### config.mk
export PLATFORM = asap7
export DESIGN_NAME = asymmetric_fifo_bidir
export DESIGN_NICKNAME = d
export VERILOG_FILES = /design/src/rtl/asymmetric_fifo_bidir.sv
export SDC_FILE = /design/constraint.sdc
export NUM_CORES = 2
export LEC_CHECK = 0
export ABC_AREA = 1
export BUFFER_PORTS_ARGS = -buffer_cell BUFx4_ASAP7_75t_R
export CORE_AREA = 2 2 82.8 83
export CORNER = TC
export CTS_BUF_LIST = BUFx8_ASAP7_75t_R
export DETAILED_ROUTE_END_ITERATION = 8
export DIE_AREA = 0 0 84.8 85
export GPL_TIMING_DRIVEN = 0
export PLACE_DENSITY = 0.47
export REMOVE_ABC_BUFFERS = 1
export SYNTH_ARGS = -nofsm -noshare
export SYNTH_HDL_FRONTEND = slang
export SYNTH_SLANG_ARGS = --single-unit
### constraint.sdc
# times in ps, capacitances in fF
create_clock -name clk -period 820 [get_ports clk]
set_input_delay 123 -clock clk [delete_from_list [all_inputs] [get_ports clk]]
set_output_delay 123 -clock clk [all_outputs]
set_load 5 [all_outputs]
### src/rtl/asymmetric_fifo_bidir.sv
// Asymmetric-width synchronous FIFO for narrowing, widening or equal widths.
// Storage is kept in units of U = min(WIDTH_IN, WIDTH_OUT) bits. Pointers are
// in units and carry a wrap bit. Data ordering is little-endian: the low unit
// of d is stored first, and the first stored unit lands in the low unit of q.
//
// Optional feature macro: ASYM_FIFO_FWFT_EN
//   defined   : first-word-fall-through; q shows the head word while !empty
//   undefined : q is registered and loads the head word on an accepted pop
//
// Ports:
//   clk          rising-edge clock
//   rst          asynchronous active-low reset
//   push / d     write one WIDTH_IN word (ignored and flagged when full)
//   pop  / q     read one WIDTH_OUT word (ignored and flagged when empty)
//   full, empty  combinational status from the pointers
//   count        complete output words stored
//   space        complete input words that still fit
//   almost_empty count <= ALMOST_EMPTY_COUNT
//   almost_full  space <= ALMOST_FULL_COUNT
//   overflow     sticky, push attempted while full
//   underflow    sticky, pop attempted while empty
module asymmetric_fifo_bidir #(
  parameter int unsigned WIDTH_IN           = 64,
  parameter int unsigned WIDTH_OUT          = 8,
  parameter int unsigned DEPTH_IN           = 32,
  parameter int unsigned ALMOST_EMPTY_COUNT = 1,
  parameter int unsigned ALMOST_FULL_COUNT  = 1
) (
  input  logic                                              clk,
  input  logic                                              rst,
  input  logic                                              push,
  input  logic                                              pop,
  input  logic [WIDTH_IN-1:0]                               d,
  output logic [WIDTH_OUT-1:0]                              q,
  output logic                                              full,
  output logic                                              empty,
  output logic [$clog2((DEPTH_IN*WIDTH_IN)/WIDTH_OUT):0]    count,
  output logic [$clog2(DEPTH_IN):0]                         space,
  output logic                                              almost_empty,
  output logic                                              almost_full,
  output logic                                              overflow,
  output logic                                              underflow
);

  localparam int unsigned U         = (WIDTH_IN < WIDTH_OUT) ? WIDTH_IN : WIDTH_OUT;
  localparam int unsigned IN_UNITS  = WIDTH_IN / U;
  localparam int unsigned OUT_UNITS = WIDTH_OUT / U;
  localparam int unsigned TOTAL     = DEPTH_IN * IN_UNITS;
  localparam int unsigned AW        = $clog2(TOTAL);
  localparam int unsigned PTR_W     = AW + 1;
  localparam int unsigned CNT_W     = $clog2((DEPTH_IN*WIDTH_IN)/WIDTH_OUT) + 1;
  localparam int unsigned SPC_W     = $clog2(DEPTH_IN) + 1;

  logic [U-1:0]         mem_q [TOTAL];
  logic [U-1:0]         mem_d [TOTAL];
  logic [PTR_W-1:0]     wr_ptr_q, wr_ptr_d;
  logic [PTR_W-1:0]     rd_ptr_q, rd_ptr_d;
  logic                 overflow_q, overflow_d;
  logic                 underflow_q, underflow_d;
  logic [PTR_W-1:0]     used;
  logic [PTR_W-1:0]     free_units;
  logic                 push_ok;
  logic                 pop_ok;
  logic [WIDTH_OUT-1:0] head;

  // Occupancy and status flags, all derived from the pointer difference
  always_comb begin
    used         = wr_ptr_q - rd_ptr_q;
    free_units   = PTR_W'(TOTAL) - used;
    full         = (free_units < PTR_W'(IN_UNITS));
    empty        = (used < PTR_W'(OUT_UNITS));
    count        = CNT_W'(used / PTR_W'(OUT_UNITS));
    space        = SPC_W'(free_units / PTR_W'(IN_UNITS));
    almost_empty = (32'(count) <= ALMOST_EMPTY_COUNT);
    almost_full  = (32'(space) <= ALMOST_FULL_COUNT);
  end

  // Head output word assembled from OUT_UNITS consecutive units; index wraps by width
  always_comb begin
    head = '0;
    for (int unsigned j = 0; j < OUT_UNITS; j++) begin
      head[j*U +: U] = mem_q[rd_ptr_q[AW-1:0] + AW'(j)];
    end
  end

  assign overflow  = overflow_q;
  assign underflow = underflow_q;

`ifdef ASYM_FIFO_FWFT_EN
  // Head word falls through; zeroed while empty to keep q quiet
  assign q = empty ? '0 : head;
`else
  logic [WIDTH_OUT-1:0] q_q, q_d;
  assign q = q_q;
`endif

  // Next-state: acceptance uses pre-edge full/empty only
  always_comb begin
    push_ok     = push & ~full;
    pop_ok      = pop & ~empty;
    wr_ptr_d    = wr_ptr_q;
    rd_ptr_d    = rd_ptr_q;
    overflow_d  = overflow_q | (push & full);
    underflow_d = underflow_q | (pop & empty);
    mem_d       = mem_q;
`ifndef ASYM_FIFO_FWFT_EN
    q_d         = q_q;
`endif
    if (push_ok) begin
      wr_ptr_d = wr_ptr_q + PTR_W'(IN_UNITS);
      for (int unsigned i = 0; i < IN_UNITS; i++) begin
        mem_d[wr_ptr_q[AW-1:0] + AW'(i)] = d[i*U +: U];
      end
    end
    if (pop_ok) begin
      rd_ptr_d = rd_ptr_q + PTR_W'(OUT_UNITS);
`ifndef ASYM_FIFO_FWFT_EN
      q_d      = head;
`endif
    end
  end

  // Control state; storage is deliberately left out of reset
  always_ff @(posedge clk or negedge rst) begin
    if (!rst) begin
      wr_ptr_q    <= '0;
      rd_ptr_q    <= '0;
      overflow_q  <= 1'b0;
      underflow_q <= 1'b0;
`ifndef ASYM_FIFO_FWFT_EN
      q_q         <= '0;
`endif
    end else begin
      wr_ptr_q    <= wr_ptr_d;
      rd_ptr_q    <= rd_ptr_d;
      overflow_q  <= overflow_d;
      underflow_q <= underflow_d;
`ifndef ASYM_FIFO_FWFT_EN
      q_q         <= q_d;
`endif
    end
  end

  // Unit storage
  always_ff @(posedge clk) begin
    mem_q <= mem_d;
  end

endmodule
==> flow_metrics.tcl <==
set metrics [dict create \
    gr-max-usage-layer "M2" \
    critical_path.top_delay_family "buffers and inverters" \
    path_cells "BUFx10 -> INVx13 -> BUFx16f -> FAx1 -> INVx1 -> NOR3x1 -> BUFx6f -> NOR2x1 -> NAND2x1 -> AOI21x1 -> NOR2x1 -> NAND2x2 -> OAI21x1 -> BUFx10 -> BUFx12f -> BUFx16f -> BUFx6f -> BUFx16f -> BUFx12f -> BUFx3 -> BUFx3 -> BUFx10 -> OAI21x1 -> NAND2x2" \
    path_class "reg -> reg" \
    hpwl_um 37400 \
    clk_latency_ps 144 \
    synth-simple-area-share_pct 29.8 \
    cts_buffer_depth 4 \
    nFillCells 29012 \
    syn2layout_area_growth_pct 10.1 \
    start_util_pct 29.9 \
    crit_slowest_cell "DFFASRHQNx1" \
    crit_buf_inv 14 \
    synth_top_area_share_pct 30.6 \
    antenna_cells 0 \
    synthCells 14134 \
    synthXorXnorAreaFrac_pct 0.200 \
    synth_comb_area_leader "simple AND/OR/NAND/NOR gates" \
    final_common_cell "OAI21x1" \
    grt.total_usage_pct 9.10 \
    slowest_delay_ps 71 \
    ir_drop_uv 4600 \
    cp-start-kind "register" \
    wl_um 56400 \
    final.setup.tns_ps 0 \
    crit_required_ps 954 \
    synth_cell_types 39 \
    drt_pass1_iterations 4 \
    grtUsagem4_pct 1.40 \
    m3_usage_pct 18.3 \
    layout-drive-gt1-share_pct 14.9 \
    synth_top_area_cell "DFFHQNx1" \
    cts_root_buffer "BUFx8" \
    numCtsBuffers 281 \
    rsz0062_at_grt "yes" \
    io_buffer_count 96 \
    grt_first_pass_wirelength_um 78700 \
    fp.dieH_um 85 \
    cp.arrival_ps 946 \
    finClkSkew_ps 10.8 \
    hold_viol 0 \
    total_power_mw 18.5 \
    die_area_sq_mm 0.00721 \
    yosysWarnings 1 \
    drc 0 \
    vias 128082 \
    grt_max_degree 61 \
    p_leak_nw 1950 \
    netlist_area_sq_mm 0.00195 \
    ios 97 \
    cp.depth 24 \
    setup_viol 0 \
    layout.nets 14282 \
    ant_nets 0 \
    clock_sinks 2073 \
    multi_input_area_sq_mm 0.00109 \
    dieWidth_um 84.8 \
    grt_use_m2_pct 23.1 \
    grt_pass1_vias 110411 \
    drv_slew 0 \
    detail_route.iter0.violations 1512 \
    register_area_sq_um 607 \
    vias_per_cell 8.29 \
    p_per_area_mw_per_mm2 8640 \
    final_cell_mix "OAI21x1, INVx1, NAND2x1" \
    avgRoutedWirePerCell_um 3.65 \
    cap_violations 0 \
    yosysSeqAreaShare_pct 31.1 \
    period_share_pct 99.1 \
    synth_ff_type "DFFHQNx1" \
    clk_pin_slew_ps 15 \
    synthArstFlopShare_pct 1.21 \
    status "finished, final reports clean" \
    hold_depth 3 \
    place.gp.congestion 0.527 \
    slew_headroom_pct 1.14 \
    synthAdderAreaFrac_pct 0.0105 \
    core_sq_mm 0.00652 \
    tightestPinTransition_ps 316 \
    cts_tree "done" \
    grt_overflow 0 \
    syn_area_per_cell_sq_um 0.138 \
    worstSetupEndpointType "register" \
    reg2regPathDepth 24 \
    rows 299 \
    synth_compound_area_share_pct 25.7 \
    ys_ff_latch 2073 \
    clock.fmax_mhz 1230 \
    path_max_fanout 44 \
    htree_levels 5 \
    min_period_ps 812 \
    synth_area_leaders "DFFHQNx1, OAI21x1, NAND3x1" \
    min_path_type "in -> reg" \
]
## power by group
group	internal, mW	total [mW]	leakage (nW)	switching [mW]
combinational	3.75	10.1	1390	6.37
clock	1.46	2.66	87.2	1.20
sequential	5.38	5.76	466	0.376
total	10.6	18.5	1950	7.94
## cell type report
cell class	instances	area share (%)
multi-input cells	8450	50.7
flip-flops and latches	2073	28.3
repair buffers	1251	12.0
inverters	2130	4.46
clock buffers	348	2.84
well taps	1049	1.43
clock inverters	116	0.266
tie cells	25	0.0510
repair inverters	1	0.00544
## logic make-up after synthesis
kind of cell	Yosys count
fa+ha+maj	1
xor+xnor	24
other cells	1
compound gates	4067
simple gates	4358
buf+inv	3610
flops	2073
## repair_timing
action                     in CTS  in global routing
setup endpoints to repair    1871                483
resized for setup             139                 60
hold buffers                    5                  0
setup buffers                  84                105
hold endpoints to repair       27                  0
pin swaps                      13                 21
cloned                         13                  7
## synth_stat cells, types with 2 or more instances
library cell / n
BUFx10: 3
NOR3x1: 5
AND2x4: 2
BUFx5: 21
OAI22x1: 40
NOR2x2: 2
AO21x1: 81
NAND3x1: 1739
BUFx2: 783
XOR2x2: 14
NAND3x2: 331
OA21x2: 20
BUFx4: 99
DFFASRHQNx1: 25
AND2x2: 8
AOI22x1: 903
INVx3: 4
OR3x1: 2
BUFx6f: 72
XNOR2x1: 4
AOI21x1: 530
NAND2x1: 2088
AND3x1: 38
BUFx12f: 211
OAI21x1: 2433
AOI211x1: 12
NAND2x2: 74
NOR2x1: 67
AO22x1: 48
INVx1: 2125
XNOR2x2: 6
BUFx4f: 81
BUFx3: 210
DFFHQNx1: 2048
## worst min-delay path: stages
cell and delay [ps]:
BUFx4 30, NAND3x2 18, NAND2x1 7
## sequential cells by signal, summed over array words and instances (netlist names)
register	count
mem_q	2048
overflow	1
wr_ptr_q	6
rd_ptr_q	9
q	8
underflow	1
## routing by layer
metal	vias to the layer above	routed length [um]
M6	0	0
M4	593	3440
M7	-	0
M5	0	1050
M2	76702	24600
M3	4826	27300
M1	45961	-
## per-stage QoR
stage | hold WS (ps) | cell area (sq um) | utilization [%] | setup slack (ps) | std cells
after global routing | 4.91 | 2150 | 32.9 | -8.91 | 15443
after CTS | 1.63 | 2140 | 32.8 | -4.91 | 15369
after floorplan | 59.6 | 1790 | - | -17683 | 12678
final | 26.9 | 2150 | 32.9 | 7.78 | 15443
after detailed placement | 61.0 | 2070 | 31.7 | -639 | 14882
after global placement | 60.5 | 1830 | 28.0 | -25684 | 13823
## path summary, 6_finish.rpt
path / start / end / slack [ps]
max reg2reg: rd_ptr_q[3] / mem_q[188] / 8
max in group asynchronous: rst / q[7] / 712
min: d[7] / mem_q[1663] / 27
max: rd_ptr_q[3] / mem_q[188] / 8
min in group asynchronous: rst / overflow / 27
min reg2reg: mem_q[1099] / mem_q[1099] / 61
Note: power is estimated with default switching activity, not from simulation.
